`config.mk`:
```
export PLATFORM = asap7
export DESIGN_NAME = mem_bus_arbiter
export DESIGN_NICKNAME = d
export VERILOG_FILES = /design/src/rtl/mem_bus_arbiter_pkg.sv /design/src/rtl/mem_bus_arbiter.sv
export SDC_FILE = /design/constraint.sdc
export NUM_CORES = 1
export LEC_CHECK = 0
export CAP_MARGIN = 0
export CORE_AREA = 2 2 8.7 8.9
export CORNER = WC
export DETAILED_ROUTE_END_ITERATION = 7
export DIE_AREA = 0 0 10.7 10.9
export DONT_BUFFER_PORTS = 1
export PLACE_DENSITY = 0.76
export SYNTH_ARGS = -nofsm -noshare
export SYNTH_HDL_FRONTEND = slang
export SYNTH_SLANG_ARGS = --single-unit
```
`constraint.sdc`:
```
# times in ps, capacitances in fF
create_clock -name clock -period 410 [get_ports clock]
set_input_delay 82 -clock clock [delete_from_list [all_inputs] [get_ports clock]]
set_output_delay 82 -clock clock [all_outputs]
set_load 10 [all_outputs]
```
`src/rtl/mem_bus_arbiter_pkg.sv`:
```
// Shared bus structures for the L1-to-memory interface and the arbiter
// state encoding.
//
// mem_bus_req_t  : request from a cache (or to memory); valid qualifies it.
// mem_bus_resp_t : response from memory; mem_ready marks the completion beat.
// arb_state_t    : arbiter ownership state.
package mem_bus_arbiter_pkg;

  localparam int ADDR_W = 32;
  localparam int DATA_W = 32;

  typedef struct packed {
    logic                  valid;
    logic                  write;
    logic [ADDR_W-1:0]     addr;
    logic [DATA_W-1:0]     wdata;
    logic [DATA_W/8-1:0]   wstrb;
  } mem_bus_req_t;

  typedef struct packed {
    logic                  mem_ready;
    logic [DATA_W-1:0]     rdata;
  } mem_bus_resp_t;

  typedef enum logic [1:0] {
    ARB_IDLE  = 2'd0,
    ARB_OWN_I = 2'd1,
    ARB_OWN_D = 2'd2
  } arb_state_t;

endpackage

```
`src/rtl/mem_bus_arbiter.sv`:
```
// Shares the single downstream memory bus between the instruction-side L1 (I)
// and the data-side L1 (D). The owner keeps the bus for one full transaction.
// D has fixed priority over I, but once D has been granted MAX_WAIT times in a
// row while I was waiting, I wins the next arbitration.
//
// Ports
//   clock    : sole clock, all state updates on posedge
//   reset    : synchronous, active-high
//   i_req    : I-side request (active when i_req.valid)
//   i_resp   : I-side response (only live while I owns the bus)
//   d_req    : D-side request (active when d_req.valid)
//   d_resp   : D-side response (only live while D owns the bus)
//   mem_req  : downstream request, combinational mux of the owner's request
//   mem_resp : downstream response; mem_ready ends the transaction
//   grant_i  : registered, I owns the bus
//   grant_d  : registered, D owns the bus
module mem_bus_arbiter
  import mem_bus_arbiter_pkg::*;
#(
  parameter int unsigned MAX_WAIT = 4
) (
  input  logic          clock,
  input  logic          reset,
  input  mem_bus_req_t  i_req,
  output mem_bus_resp_t i_resp,
  input  mem_bus_req_t  d_req,
  output mem_bus_resp_t d_resp,
  output mem_bus_req_t  mem_req,
  input  mem_bus_resp_t mem_resp,
  output logic          grant_i,
  output logic          grant_d
);

  localparam logic [3:0] MAX_WAIT_C = 4'(MAX_WAIT);

  arb_state_t state;
  arb_state_t state_n;
  logic [3:0] starve_cnt;
  logic       arbitrate;
  logic       i_grant;
  logic       d_grant;

  // D wins unless I has been waiting long enough; the starvation flag is
  // computed by the caller so this stays a pure priority decision.
  function automatic arb_state_t pick_winner(input logic i_valid,
                                             input logic d_valid,
                                             input logic i_starved);
    arb_state_t w;
    w = ARB_IDLE;
    if (i_valid && (!d_valid || i_starved))
      w = ARB_OWN_I;
    else if (d_valid)
      w = ARB_OWN_D;
    return w;
  endfunction

  // Next-state, arbitration point and bus muxing
  always_comb begin
    state_n   = state;
    arbitrate = 1'b0;
    mem_req   = '0;
    i_resp    = '0;
    d_resp    = '0;

    unique case (state)
      ARB_IDLE: begin
        arbitrate = 1'b1;
      end
      ARB_OWN_I: begin
        mem_req = i_req;
        i_resp  = mem_resp;
        // Dropping valid before mem_ready (e.g. cache flush) releases the
        // bus just like a completion.
        if (mem_resp.mem_ready || !i_req.valid)
          arbitrate = 1'b1;
      end
      ARB_OWN_D: begin
        mem_req = d_req;
        d_resp  = mem_resp;
        if (mem_resp.mem_ready || !d_req.valid)
          arbitrate = 1'b1;
      end
      default: begin
        state_n = ARB_IDLE;
      end
    endcase

    // Arbitrating on the completion cycle gives back-to-back handoff, and
    // the completing requester remains a candidate.
    if (arbitrate)
      state_n = pick_winner(i_req.valid, d_req.valid,
                            starve_cnt >= MAX_WAIT_C);
  end

  assign i_grant = arbitrate && (state_n == ARB_OWN_I);
  assign d_grant = arbitrate && (state_n == ARB_OWN_D);

  // State register and starvation counter
  always_ff @(posedge clock) begin
    if (reset) begin
      state      <= ARB_IDLE;
      starve_cnt <= '0;
    end else begin
      state <= state_n;
      if (!i_req.valid || i_grant)
        starve_cnt <= '0;
      else if (d_grant && (starve_cnt != 4'hF))
        starve_cnt <= starve_cnt + 4'd1;
    end
  end

  assign grant_i = (state == ARB_OWN_I);
  assign grant_d = (state == ARB_OWN_D);

endmodule

```
==> metrics.log, run 1 <==
INFO  metric postSynthCellCount = 205
INFO  metric cts_htree_levels = 1
INFO  metric synth.cell_area = 22.13 um2
INFO  metric floorplan.die.height = 10.90 um
INFO  metric status = aborted with a tool error
INFO  metric io_buffer_count = 0
INFO  metric post_cts_resize_count = 71
INFO  metric cts_setup_buffers = 4
INFO  metric yosys_register_bits = 6
INFO  metric lastStage = clock tree synthesis (4_1_cts)
INFO  metric clock_sink_count = 6
INFO  metric io-pin-count = 313
INFO  metric initial_cell_density_of_the_core = 51.42%
INFO  metric ctsRootBufferMaster = BUFx2_ASAP7_75t_R
INFO  metric core.rowCount = 24
INFO  metric cts-buffers-inserted = 3
INFO  metric die-width = 10.70 um
INFO  metric place_hpwl = 1605 um
INFO  metric synth_area_per_cell = 0.1080 um2
INFO  metric cts_max_path_bufs = 2
INFO  metric gp_routability_congestion = 0.6624
INFO  metric syn_nets = 380
INFO  metric synth_sequential_area_ratio = 7.905%
INFO  metric stop_error = [ERROR DPL-0038] Utilization greater than 100%, impossible to legalize
INFO  metric synth.yosys.warnings = 1
INFO  metric postCtsHoldBufs = 0
INFO  metric netlist-cell-type-count = 20
==> metrics by stage <==
step	cells	setup slack [ps]	TNS [ps]	util, %	area [um2]
2_1_floorplan	205	-11.12	-716.9	-	22.26
3_3_place_gp	363	13.42	0	95.80	41.23
3_5_place_dp	363	-1.141	-1.141	95.80	41.23
==> kinds of logic after synthesis <==
kind of cell           after synthesis  synth area share (%)
AO/OA/AOI/OAI                       85                 48.81
XOR/XNOR                             1                0.7905
buffers and inverters               34                 10.67
flip-flops                           6                 7.905
AND/OR/NAND/NOR                     79                 31.82
==> cells in the mapped netlist <==
cell / number / area (um2)
XNOR2x1_ASAP7_75t_R: 1 / 0.1750
INVx1_ASAP7_75t_R: 4 / 0.1750
OR4x2_ASAP7_75t_R: 1 / 0.1166
AND2x2_ASAP7_75t_R: 3 / 0.2624
DFFHQNx1_ASAP7_75t_R: 6 / 1.750
OR3x1_ASAP7_75t_R: 2 / 0.1750
OAI21x1_ASAP7_75t_R: 1 / 0.1166
BUFx3_ASAP7_75t_R: 2 / 0.1750
AND3x1_ASAP7_75t_R: 67 / 5.861
OA211x2_ASAP7_75t_R: 1 / 0.1166
OR2x2_ASAP7_75t_R: 1 / 0.08748
OR4x1_ASAP7_75t_R: 2 / 0.2041
AO22x1_ASAP7_75t_R: 70 / 9.185
BUFx2_ASAP7_75t_R: 26 / 1.895
INVx2_ASAP7_75t_R: 2 / 0.1166
AOI21x1_ASAP7_75t_R: 6 / 0.6998
OA21x2_ASAP7_75t_R: 5 / 0.5103
NAND3x1_ASAP7_75t_R: 1 / 0.1604
NOR2x1_ASAP7_75t_R: 2 / 0.1750
AO21x1_ASAP7_75t_R: 2 / 0.1750
==> run 2, diff against run 1 <==
- CORE_AREA: 2 2 8.7 8.9 -> 2 2 10.1 10.3
- DIE_AREA: 0 0 10.7 10.9 -> 0 0 12.1 12.3
- PLACE_DENSITY: 0.76 -> not set
- PLACE_DENSITY_LB_ADDON: not set -> 0.15
==> run 2 against run 1 <==
Against the previous run: the flow now finishes, with violations (setup timing); synthesized cell count did not move; area after synthesis is the same.
==> metrics.log, run 2 <==
INFO  metric status = finished, violations left (was aborted with a tool error)
INFO  metric violated_checks = setup timing
INFO  metric core.rowCount = 30 (was 24)
INFO  metric hold_end = state[1]$_SDFF_PP0_
INFO  metric swShare = 55.91%
INFO  metric skew = 2.703 ps
INFO  metric crit-reg2reg-launch = state[1]$_SDFF_PP0_
INFO  metric route.vias.total = 3142
INFO  metric io_buffer_count = 0 (unchanged)
INFO  metric leakagePower = 1073 nW
INFO  metric synth_most_common_cell = AO22x1_ASAP7_75t_R (unchanged)
INFO  metric crit_family = flip-flops
INFO  metric synth.cell_area = 22.13 um2 (unchanged)
INFO  metric instances_no_fill = 384
INFO  metric tightest_slew = 106.2 ps
INFO  metric worst_ir_drop_vdd = 810.8 uV
INFO  metric slew_viol_final = 0
INFO  metric setup-tns-final = -1727 ps
INFO  metric worst_path_largest_cell_delay = 108 ps
INFO  metric detailed_place.area = 41.33 um2 (was 41.23 um2)
INFO  metric netlist-cell-type-count = 20 (unchanged)
INFO  metric postCtsHoldBufs = 0 (unchanged)
INFO  metric initial_cell_density_of_the_core = 33.96% (was 51.42%)
INFO  metric clkPwrFrac = 7.3%
INFO  metric cp.required = 328 ps
INFO  metric hold_viol_final = 0
INFO  metric shortest_clock_period_the_worst_path_allows_after_layout = 431.1 ps
INFO  metric grt.total_usage = 12.83%
INFO  metric drc = 0
INFO  metric die-width = 12.10 um (was 10.70 um)
INFO  metric cts_htree_levels = 1 (unchanged)
INFO  metric use_m2 = 17.78%
INFO  metric share_seq_of_total_power = 8.1%
INFO  metric cts_tree = done
INFO  metric synth_top_cell_by_area = AO22x1_ASAP7_75t_R (unchanged)
INFO  metric final_nets = 500
INFO  metric groute.layer.m3.usage = 21.33%
INFO  metric io-pin-count = 313 (unchanged)
INFO  metric ant_nets = 0
INFO  metric synth.top_cell.area_share = 41.50% (unchanged)
INFO  metric f_max = 2.319 GHz
INFO  metric min_delay_path_class = in -> reg
INFO  metric syn_nets = 380 (unchanged)
INFO  metric hold_start = reset
INFO  metric diodes = 0
INFO  metric yosys-top-cells-count = AO22x1_ASAP7_75t_R (70), AND3x1_ASAP7_75t_R (67), BUFx2_ASAP7_75t_R (26) (unchanged)
INFO  metric max_cap_violations = 0
INFO  metric p_sw = 0.1023 mW
INFO  metric drt_iter0_markers = 105
INFO  metric top_usage_layer = M3
INFO  metric crit_path_top_delay_cell = DFFHQNx2_ASAP7_75t_R
INFO  metric layout.cells.most_common = BUFx6f_ASAP7_75t_R
INFO  metric cp.buffers_inverters = 3
INFO  metric internal-power = 0.07958 mW
INFO  metric first_pass_iters = 4
INFO  metric crit_path_end_kind = primary output
INFO  metric cts-buffers-inserted = 3 (unchanged)
INFO  metric holdPathStages = 1
INFO  metric fp.coreArea = 65.17 um2
INFO  metric rsz_0062_raised_after_global_routing = true
INFO  metric floorplan.die.height = 12.30 um (was 10.90 um)
INFO  metric place_hpwl = 1447 um (was 1605 um)
INFO  metric report.power.total = 0.1829 mW
INFO  metric pwr_density_cell = 4067 mW/mm2
INFO  metric global_route.usage.m4 = 14.12%
INFO  metric crit_chain = INVx2, AND2x4, BUFx16f, AO22x2, BUFx6f
INFO  metric areaGrowthSynthToFinish = 103.2%
INFO  metric drive_gt1_share = 72.22%
INFO  metric finalSetupViolCount = 128
INFO  metric cp.arrival = 349 ps
INFO  metric clock_latency_on_the_worst_skew_pair = 55 ps
INFO  metric synth.yosys.warnings = 1 (unchanged)
INFO  metric worst-r2r-cell-count = 6
INFO  metric overflow = 0
INFO  metric totalWireLength = 1744 um
INFO  metric min_period_over_period = 105.2%
INFO  metric synth_flop_cell = DFFHQNx1_ASAP7_75t_R (unchanged)
INFO  metric largestRegisters = starve_cnt (4), state (2)
INFO  metric post_drt_wl_per_cell = 4.542 um
INFO  metric die_area = 148.8 um2
INFO  metric grt_first_pass_wirelength = 2275 um
INFO  metric largest_register_ff_count = 4
INFO  metric postSynthCellCount = 205 (unchanged)
INFO  metric grt_start_max_net_pins = 37
INFO  metric timing.critical_path.fanout_max = 36
INFO  metric synth_area_per_cell = 0.1080 um2 (unchanged)
INFO  metric avgViaCountPerCell = 8.182
INFO  metric power.combinational.fraction = 84.6%
INFO  metric synthTopCellsByArea = AO22x1_ASAP7_75t_R (42%), AND3x1_ASAP7_75t_R (26%), BUFx2_ASAP7_75t_R (8.6%) (unchanged)
INFO  metric worst-r2r-setup-slack = 43 ps
INFO  metric cts_max_path_bufs = 2 (unchanged)
INFO  metric most-common-layout-cells = BUFx6f_ASAP7_75t_R (128), AO22x2_ASAP7_75t_R (70), AND3x1_ASAP7_75t_R (66)
INFO  metric post-route-cell-area = 44.98 um2
INFO  metric pre_cts_slack = 3.172 ps (was -1.141 ps)
INFO  metric criticalPathCategory = reg -> out
INFO  metric final.hold.worst_slack = 12.46 ps
INFO  metric ctsRootBufferMaster = BUFx2_ASAP7_75t_R (unchanged)
INFO  metric slew_headroom = 66.81%
INFO  metric clk_pin_slew_worst_paths = 21 ps
INFO  metric clock_sink_count = 6 (unchanged)
INFO  metric grt_pass1_vias = 2886
INFO  metric gp_routability_congestion = 0.5958 (was 0.6624)
INFO  metric worst_setup_path_start_kind = flip-flop
INFO  metric dp_cells = 373 (was 363)
INFO  metric largest-register = starve_cnt
INFO  metric yosys_register_bits = 6 (unchanged)
INFO  metric worst_slack = -21.14 ps
INFO  metric ys_async_sr_fraction = 0% (unchanged)
INFO  metric crit-reg2reg-capture = starve_cnt[1]$_SDFFE_PP0P_
INFO  metric layout.core_utilization = 69.02%
INFO  metric synth_sequential_area_ratio = 7.905% (unchanged)
[run 2: cell counts after synthesis]
Identical to the previous run, type by type.
[run 2: kinds of logic after synthesis]
logic type      Yosys count  share of synthesized area, %
xor+xnor                  1                        0.7905
compound gates           85                         48.81
buf+inv                  34                         10.67
simple gates             79                         31.82
flops                     6                         7.905
[run 2: power groups by stage]
stage          registers (mW)  clock network, mW  logic, mW
2_1_floorplan          0.0149                  0     0.0966
3_3_place_gp           0.0152                  0      0.143
3_5_place_dp           0.0153                  0      0.144
4_1_cts                0.0149             0.0131      0.153
5_1_grt                0.0149             0.0141      0.158
6_report               0.0149             0.0133      0.155
[run 2: how the worst max path moves through the flow]
stage,end,depth (start not counted),start,slack (ps)
after global placement,mem_req[34],5,state[1]$_SDFF_PP0_,14
final,mem_req[0],5,state[1]$_SDFF_PP0_,-21
after global routing,mem_req[2],5,state[0]$_SDFF_PP0_,-29
after detailed placement,mem_req[2],5,state[1]$_SDFF_PP0_,3
after floorplan,mem_req[0],5,state[1]$_SDFF_PP0_,-11
after CTS,mem_req[2],5,state[1]$_SDFF_PP0_,-17
[run 2: layout make-up]
class	instances	area, um2
Timing Repair Buffer	143	21.55
Fill cell	307	20.19
Multi-Input combinational cell	165	19.30
Sequential cell	6	1.779
Tap cell	60	1.750
Inverter	6	0.3062
Clock buffer	4	0.2916
[run 2: timing repair]
action,4_1_cts,5_1_grt
pin swaps,2,17
resized for setup,91,12
setup endpoints to repair,138,138
hold endpoints to repair,0,0
cloned,2,3
setup buffers,2,1
[run 2: per-layer routing]
layer / wire length [um] / vias to the layer above / share of wire, %
M1: - / 1049 / -
M2: 430 / 1442 / 25
M3: 646 / 442 / 37
M4: 362 / 207 / 21
M5: 303 / 2 / 17
M6: 0 / 0 / 0
M7: 0 / - / 0
No activity file was read; power rests on OpenSTA's default activity.
==> run 3, diff against run 2 <==
- SETUP_SLACK_MARGIN: not set -> 5.0
==> run 3 against run 2 <==
Against the previous run: the flow still finishes with violations (setup timing); clock skew grew 0.067 ps; sequential share of layout area barely moved; register-to-register slack better by 2 ps; setup slack lost 4.2 ps; wire length unchanged; die area is the same; global-route usage is essentially flat; sequential cell count is the same.
==> metrics.log, run 3 (synthesized netlist as in run 2, its figures left out) <==
INFO  metric status = finished, violations left (unchanged)
INFO  metric violated_checks = setup timing (unchanged)
INFO  metric ant_nets = 0 (unchanged)
INFO  metric clock_latency_on_the_worst_skew_pair = 56 ps (was 55 ps)
INFO  metric areaGrowthSynthToFinish = 103.5% (was 103.2%)
INFO  metric ctsRootBufferMaster = BUFx2_ASAP7_75t_R (unchanged)
INFO  metric grt.total_usage = 12.86% (was 12.83%)
INFO  metric cts_max_path_bufs = 2 (unchanged)
INFO  metric min_period_over_period = 106.2% (was 105.2%)
INFO  metric timing.critical_path.fanout_max = 36 (unchanged)
INFO  metric initial_cell_density_of_the_core = 33.96% (unchanged)
INFO  metric shortest_clock_period_the_worst_path_allows_after_layout = 435.3 ps (was 431.1 ps)
INFO  metric max_cap_violations = 0 (unchanged)
INFO  metric gp_routability_congestion = 0.5958 (unchanged)
INFO  metric io-pin-count = 313 (unchanged)
INFO  metric clk_pin_slew_worst_paths = 21 ps (about the same)
INFO  metric die_area = 148.8 um2 (unchanged)
INFO  metric grt_start_max_net_pins = 37 (unchanged)
INFO  metric fp.coreArea = 65.17 um2 (unchanged)
INFO  metric crit_end = mem_req[43] (was mem_req[0])
INFO  metric layout.core_utilization = 69.11% (was 69.02%)
INFO  metric most-common-layout-cells = BUFx6f_ASAP7_75t_R (130), AO22x2_ASAP7_75t_R (70), AND3x1_ASAP7_75t_R (66) (was BUFx6f_ASAP7_75t_R (128), AO22x2_ASAP7_75t_R (70), AND3x1_ASAP7_75t_R (66))
INFO  metric postCtsHoldBufs = 0 (unchanged)
INFO  metric slew_viol_final = 0 (unchanged)
INFO  metric post_drt_wl_per_cell = 4.542 um (unchanged)
INFO  metric leakagePower = 1076 nW (was 1073 nW)
INFO  metric grt_pass1_vias = 2876 (was 2886)
INFO  metric slew_headroom = 66.26% (was 66.81%)
INFO  metric crit-reg2reg-launch = state[1]$_SDFF_PP0_ (unchanged)
INFO  metric crit-reg2reg-capture = starve_cnt[1]$_SDFFE_PP0P_ (unchanged)
INFO  metric pwr_density_cell = 4069 mW/mm2 (was 4067 mW/mm2)
INFO  metric crit_path_end_kind = primary output (unchanged)
INFO  metric startpoint = state[1]$_SDFF_PP0_ (unchanged)
INFO  metric criticalPathCategory = reg -> out (unchanged)
INFO  metric core.rowCount = 30 (unchanged)
INFO  metric grt_first_pass_wirelength = 2281 um (was 2275 um)
INFO  metric avgViaCountPerCell = 8.237 (was 8.182)
INFO  metric crit_path_top_delay_cell = DFFHQNx2_ASAP7_75t_R (unchanged)
INFO  metric layout.cells.most_common = BUFx6f_ASAP7_75t_R (unchanged)
INFO  metric floorplan.die.height = 12.30 um (unchanged)
INFO  metric f_max = 2.297 GHz (was 2.319 GHz)
INFO  metric die-width = 12.10 um (unchanged)
INFO  metric cts-buffers-inserted = 3 (unchanged)
INFO  metric largest_register_ff_count = 4 (unchanged)
INFO  metric hold_viol_final = 0 (unchanged)
INFO  metric cp.required = 328 ps (about the same)
INFO  metric crit_chain = INVx2, AND2x4, BUFx16f, AO22x2, BUFx6f (unchanged)
INFO  metric report.power.total = 0.1833 mW (was 0.1829 mW)
INFO  metric worst-r2r-setup-slack = 45 ps (was 43 ps)
INFO  metric tightest_slew = 108.0 ps (was 106.2 ps)
INFO  metric worst_slack = -25.33 ps (was -21.14 ps)
INFO  metric cts_tree = done (unchanged)
INFO  metric largest-register = starve_cnt (unchanged)
INFO  metric drt_iter0_markers = 108 (was 105)
INFO  metric rsz_0062_raised_after_global_routing = true (unchanged)
INFO  metric totalWireLength = 1744 um (unchanged)
INFO  metric worst-r2r-cell-count = 6 (unchanged)
INFO  metric worst_ir_drop_vdd = 810.6 uV (was 810.8 uV)
INFO  metric cts_htree_levels = 1 (unchanged)
INFO  metric final_nets = 500 (unchanged)
INFO  metric diodes = 0 (unchanged)
INFO  metric clock_sink_count = 6 (unchanged)
INFO  metric finalSetupViolCount = 135 (was 128)
INFO  metric drive_gt1_share = 72.22% (unchanged)
INFO  metric skew = 2.771 ps (was 2.703 ps)
INFO  metric cp.arrival = 353 ps (was 349 ps)
INFO  metric drc = 0 (unchanged)
INFO  metric worst_path_largest_cell_delay = 107 ps (was 108 ps)
INFO  metric overflow = 0 (unchanged)
INFO  metric io_buffer_count = 0 (unchanged)
INFO  metric largestRegisters = starve_cnt (4), state (2) (unchanged)
INFO  metric min_delay_path_class = in -> reg (unchanged)
INFO  metric place_hpwl = 1447 um (unchanged)
INFO  metric worst_setup_path_start_kind = flip-flop (unchanged)
INFO  metric first_pass_iters = 4 (unchanged)
INFO  metric route.vias.total = 3163 (was 3142)
[run 3: cell types whose count changed in the layout (fill, tap and decap cells not counted)]
cell / previous run / this run
BUFx6f_ASAP7_75t_R: 128 / 130
BUFx4f_ASAP7_75t_R: 3 / 1
[run 3: layer usage]
layer	vias up	track usage, %	wire length, um
M1	1048	-	-
M3	420	21.31	650
M4	202	14.09	356
M2	1491	17.88	433
M5	2	11.96	303
M6	0	0	0
M7	-	0	0
[run 3: worst min-delay path by stage]
stage	start	endpoint	slack [ps]	depth (start not counted)
detailed placement	reset	state[1]$_SDFF_PP0_	75	1
global route	reset	state[1]$_SDFF_PP0_	11	1
floorplan	reset	state[1]$_SDFF_PP0_	73	1
global placement	reset	state[1]$_SDFF_PP0_	75	1
CTS	reset	state[1]$_SDFF_PP0_	13	1
finish	reset	state[1]$_SDFF_PP0_	12	1
[run 3: report_power, final]
group	internal (mW)	switching (mW)	total, mW
sequential	0.0143	0.000560	0.0149
clock	0.00761	0.00580	0.0134
combinational	0.0579	0.0961	0.155
total	0.0798	0.102	0.183
[run 3: metrics by stage]
| stage | area, um2 | setup slack [ps] | cells | hold slack (ps) | TNS [ps] |
|---|---|---|---|---|---|
| after floorplan | 22.26 | -11.12 | 205 | 73.32 | -716.9 |
| after CTS | 44.08 | -17.04 | 381 | 13.18 | -1241 |
| final | 45.04 | -25.33 | 384 | 11.51 | -1942 |
| after global routing | 45.04 | -31.82 | 384 | 10.51 | -3118 |
| after global placement | 41.33 | 14.42 | 373 | 74.71 | 0 |
| after detailed placement | 41.33 | 3.172 | 373 | 75.12 | 0 |
[run 3: area by class of cell]
| type | instances | area, um2 |
|---|---|---|
| Timing Repair Buffer | 143 | 21.61 |
| Tap cell | 60 | 1.750 |
| Fill cell | 307 | 20.14 |
| Inverter | 6 | 0.3062 |
| Clock buffer | 4 | 0.2916 |
| Sequential cell | 6 | 1.779 |
| Multi-Input combinational cell | 165 | 19.30 |
[run 3: worst max-delay path: cells and delay by family (launching register included)]
family          cells  cell delay, ps
flops               1             107
buf+inv             3              93
compound gates      1              46
simple gates        1              38
[run 3: timing repair]
item                                    in CTS  in global routing
cloned                                       2                  3
resized for setup                           92                 13
hold endpoints to repair                     0                  0
pin swaps                                    3                 19
setup buffers                                2                  1
endpoints found under the setup margin     138                138
==> run 4, diff against run 3 <==
- TNS_END_PERCENT: not set -> 10
==> run 4 against run 3 <==
Against the previous run: the flow still finishes with violations (setup timing); sequential cell count did not move; non-clock buffer count rose by 7; global-route usage down 0.43 points; wire length barely moved; clock power down 5%.
==> metrics.log, run 4 (synthesized netlist as in run 2, its figures left out) <==
INFO  metric status = finished, violations left (unchanged)
INFO  metric violated_checks = setup timing (unchanged)
INFO  metric clk_pin_slew_worst_paths = 18 ps (was 21 ps)
INFO  metric crit_top_cell = BUFx6f_ASAP7_75t_R
INFO  metric final_nets = 508 (was 500)
INFO  metric layout.cells.most_common = BUFx6f_ASAP7_75t_R (unchanged)
INFO  metric overflow = 0 (unchanged)
INFO  metric min_period_over_period = 104.5% (was 106.2%)
INFO  metric floorplan.die.height = 12.30 um (unchanged)
INFO  metric leakagePower = 1090 nW (was 1076 nW)
INFO  metric post-route-cell-area = 45.77 um2 (was 45.04 um2)
INFO  metric cts-buffers-inserted = 3 (unchanged)
INFO  metric grt_first_pass_wirelength = 2223 um (was 2281 um)
INFO  metric ctsRootBufferMaster = BUFx2_ASAP7_75t_R (unchanged)
INFO  metric crit-reg2reg-launch = state[1]$_SDFF_PP0_ (unchanged)
INFO  metric layout.core_utilization = 70.22% (was 69.11%)
INFO  metric internal-power = 0.08198 mW (was 0.07976 mW)
INFO  metric largestRegisters = starve_cnt (4), state (2) (unchanged)
INFO  metric hold_start = reset (unchanged)
INFO  metric diodes = 0 (unchanged)
INFO  metric setup-tns-final = -1012 ps (was -1942 ps)
INFO  metric crit_path_end_kind = primary output (unchanged)
INFO  metric max_cap_violations = 0 (unchanged)
INFO  metric largest-register = starve_cnt (unchanged)
INFO  metric first_pass_iters = 4 (unchanged)
INFO  metric cts_max_path_bufs = 2 (unchanged)
INFO  metric totalWireLength = 1745 um (was 1744 um)
INFO  metric skew = 3.867 ps (was 2.771 ps)
INFO  metric grt_start_max_net_pins = 35 (was 37)
INFO  metric worst-r2r-cell-count = 6 (unchanged)
INFO  metric die-width = 12.10 um (unchanged)
INFO  metric drive_gt1_share = 72.59% (was 72.22%)
INFO  metric initial_cell_density_of_the_core = 33.96% (unchanged)
INFO  metric clock_latency_on_the_worst_skew_pair = 54 ps (was 56 ps)
INFO  metric cp.arrival = 346 ps (was 353 ps)
INFO  metric largest_register_ff_count = 4 (unchanged)
INFO  metric areaGrowthSynthToFinish = 106.8% (was 103.5%)
INFO  metric tightest_slew = 90.60 ps (was 108.0 ps)
INFO  metric grt_pass1_vias = 2902 (was 2876)
INFO  metric grt.total_usage = 12.44% (was 12.86%)
INFO  metric place_hpwl = 1449 um (was 1447 um)
INFO  metric min_delay_path_class = in -> reg (unchanged)
INFO  metric pwr_density_cell = 4055 mW/mm2 (was 4069 mW/mm2)
INFO  metric p_sw = 0.1025 mW (was 0.1024 mW)
INFO  metric crit_path_top_delay_cell = DFFHQNx2_ASAP7_75t_R (unchanged)
INFO  metric io_buffer_count = 0 (unchanged)
INFO  metric holdPathStages = 1 (unchanged)
INFO  metric cts_htree_levels = 1 (unchanged)
INFO  metric ant_nets = 0 (unchanged)
INFO  metric cp.buffers_inverters = 3 (unchanged)
INFO  metric postCtsHoldBufs = 0 (unchanged)
INFO  metric shortest_clock_period_the_worst_path_allows_after_layout = 428.3 ps (was 435.3 ps)
INFO  metric core.rowCount = 30 (unchanged)
INFO  metric drt_iter0_markers = 51 (was 108)
INFO  metric slew_headroom = 71.69% (was 66.26%)
INFO  metric clock_sink_count = 6 (unchanged)
INFO  metric worst_setup_path_start_kind = flip-flop (unchanged)
INFO  metric cp.required = 328 ps (about the same)
INFO  metric io-pin-count = 313 (unchanged)
INFO  metric slew_viol_final = 0 (unchanged)
INFO  metric clkPwrFrac = 6.9% (was 7.3%)
INFO  metric report.power.total = 0.1856 mW (was 0.1833 mW)
INFO  metric finalSetupViolCount = 80 (was 135)
INFO  metric worst_path_largest_cell_delay = 99 ps (was 107 ps)
INFO  metric post_drt_wl_per_cell = 4.452 um (was 4.542 um)
INFO  metric hold_viol_final = 0 (unchanged)
INFO  metric crit-reg2reg-capture = starve_cnt[3]$_SDFFE_PP0P_ (was starve_cnt[1]$_SDFFE_PP0P_)
INFO  metric crit_chain = BUFx6f, AND2x6, BUFx12f, AO22x2, BUFx6f (was INVx2, AND2x4, BUFx16f, AO22x2, BUFx6f)
INFO  metric cts_tree = done (unchanged)
INFO  metric timing.critical_path.fanout_max = 5 (was 36)
INFO  metric avgViaCountPerCell = 8.064 (was 8.237)
INFO  metric share_seq_of_total_power = 8.0% (was 8.1%)
INFO  metric die_area = 148.8 um2 (unchanged)
INFO  metric criticalPathCategory = reg -> out (unchanged)
INFO  metric hold_end = state[1]$_SDFF_PP0_ (unchanged)
INFO  metric f_max = 2.335 GHz (was 2.297 GHz)
INFO  metric gp_routability_congestion = 0.6235 (was 0.5958)
INFO  metric power.combinational.fraction = 85.1% (was 84.6%)
INFO  metric drc = 0 (unchanged)
INFO  metric rsz_0062_raised_after_global_routing = true (unchanged)
INFO  metric detailed_place.area = 41.70 um2 (was 41.33 um2)
INFO  metric worst_slack = -18.35 ps (was -25.33 ps)
INFO  metric worst-r2r-setup-slack = 25 ps (was 45 ps)
INFO  metric worst_ir_drop_vdd = 814.5 uV (was 810.6 uV)
INFO  metric route.vias.total = 3161 (was 3163)
INFO  metric swShare = 55.23% (was 55.89%)
INFO  metric crit_family = buffers and inverters (was flip-flops)
INFO  metric most-common-layout-cells = BUFx6f_ASAP7_75t_R (134), AO22x2_ASAP7_75t_R (70), AND3x1_ASAP7_75t_R (67) (was BUFx6f_ASAP7_75t_R (130), AO22x2_ASAP7_75t_R (70), AND3x1_ASAP7_75t_R (66))
INFO  metric fp.coreArea = 65.17 um2 (unchanged)
-- run 4: changes by cell type in the layout (fill, tap and decap cells not counted), moves of 2 or more --
cell	delta
BUFx12f_ASAP7_75t_R	+2
BUFx6f_ASAP7_75t_R	+4
BUFx16f_ASAP7_75t_R	-2
BUFx2_ASAP7_75t_R	+2
BUFx3_ASAP7_75t_R	+2
-- run 4: power groups by stage --
| stage | Combinational [mW] | Sequential (mW) | Clock [mW] |
|---|---|---|---|
| after floorplan | 0.0966 | 0.0149 | 0 |
| after global placement | 0.143 | 0.0152 | 0 |
| after detailed placement | 0.144 | 0.0152 | 0 |
| after CTS | 0.152 | 0.0149 | 0.0128 |
| after global routing | 0.161 | 0.0149 | 0.0132 |
| final | 0.158 | 0.0149 | 0.0127 |
-- run 4: metal layers --
metal	part of all wire [%]	GRT usage (%)	vias to the layer above	routed length (um)
M7	0	0	-	0
M6	0	0	0	0
M5	16	9.617	2	272
M4	21	14.12	186	375
M3	40	22.09	417	694
M2	23	16.80	1490	403
M1	-	-	1066	-
-- run 4: timing repair --
item / in CTS / in global routing
cloned: 2 / 7
setup buffers: 0 / 3
endpoints found under the setup margin: 129 / 138
pin swaps: 39 / 24
gates resized for setup: 67 / 43
-- run 4: how the worst max path moves through the flow --
stage | from | to | slack (ps) | cells after the start
finish | state[0]$_SDFF_PP0_ | mem_req[2] | -18 | 5
global route | state[1]$_SDFF_PP0_ | mem_req[20] | -26 | 5
floorplan | state[1]$_SDFF_PP0_ | mem_req[0] | -11 | 5
global placement | state[0]$_SDFF_PP0_ | mem_req[4] | 35 | 5
detailed placement | state[1]$_SDFF_PP0_ | mem_req[20] | 28 | 5
CTS | state[1]$_SDFF_PP0_ | mem_req[42] | -19 | 5
-- run 4: per-stage QoR --
| step | std cells | worst slack (ps) | hold slack, ps |
|---|---|---|---|
| global placement | 378 | 34.73 | 74.85 |
| floorplan | 205 | -11.12 | 73.32 |
| CTS | 384 | -19.11 | 14.38 |
| finish | 392 | -18.35 | 15.09 |
| global route | 392 | -26.40 | 14.41 |
| detailed placement | 378 | 27.65 | 74.72 |
-- run 4: area by class of cell --
type                       instances  area (um2)
fill                             294       19.41
multi-input combinational        166       19.33
inverter                           6      0.3208
tap                               60       1.750
sequential                         6       1.779
timing repair buffer             150       22.29
clock buffer                       4      0.2916
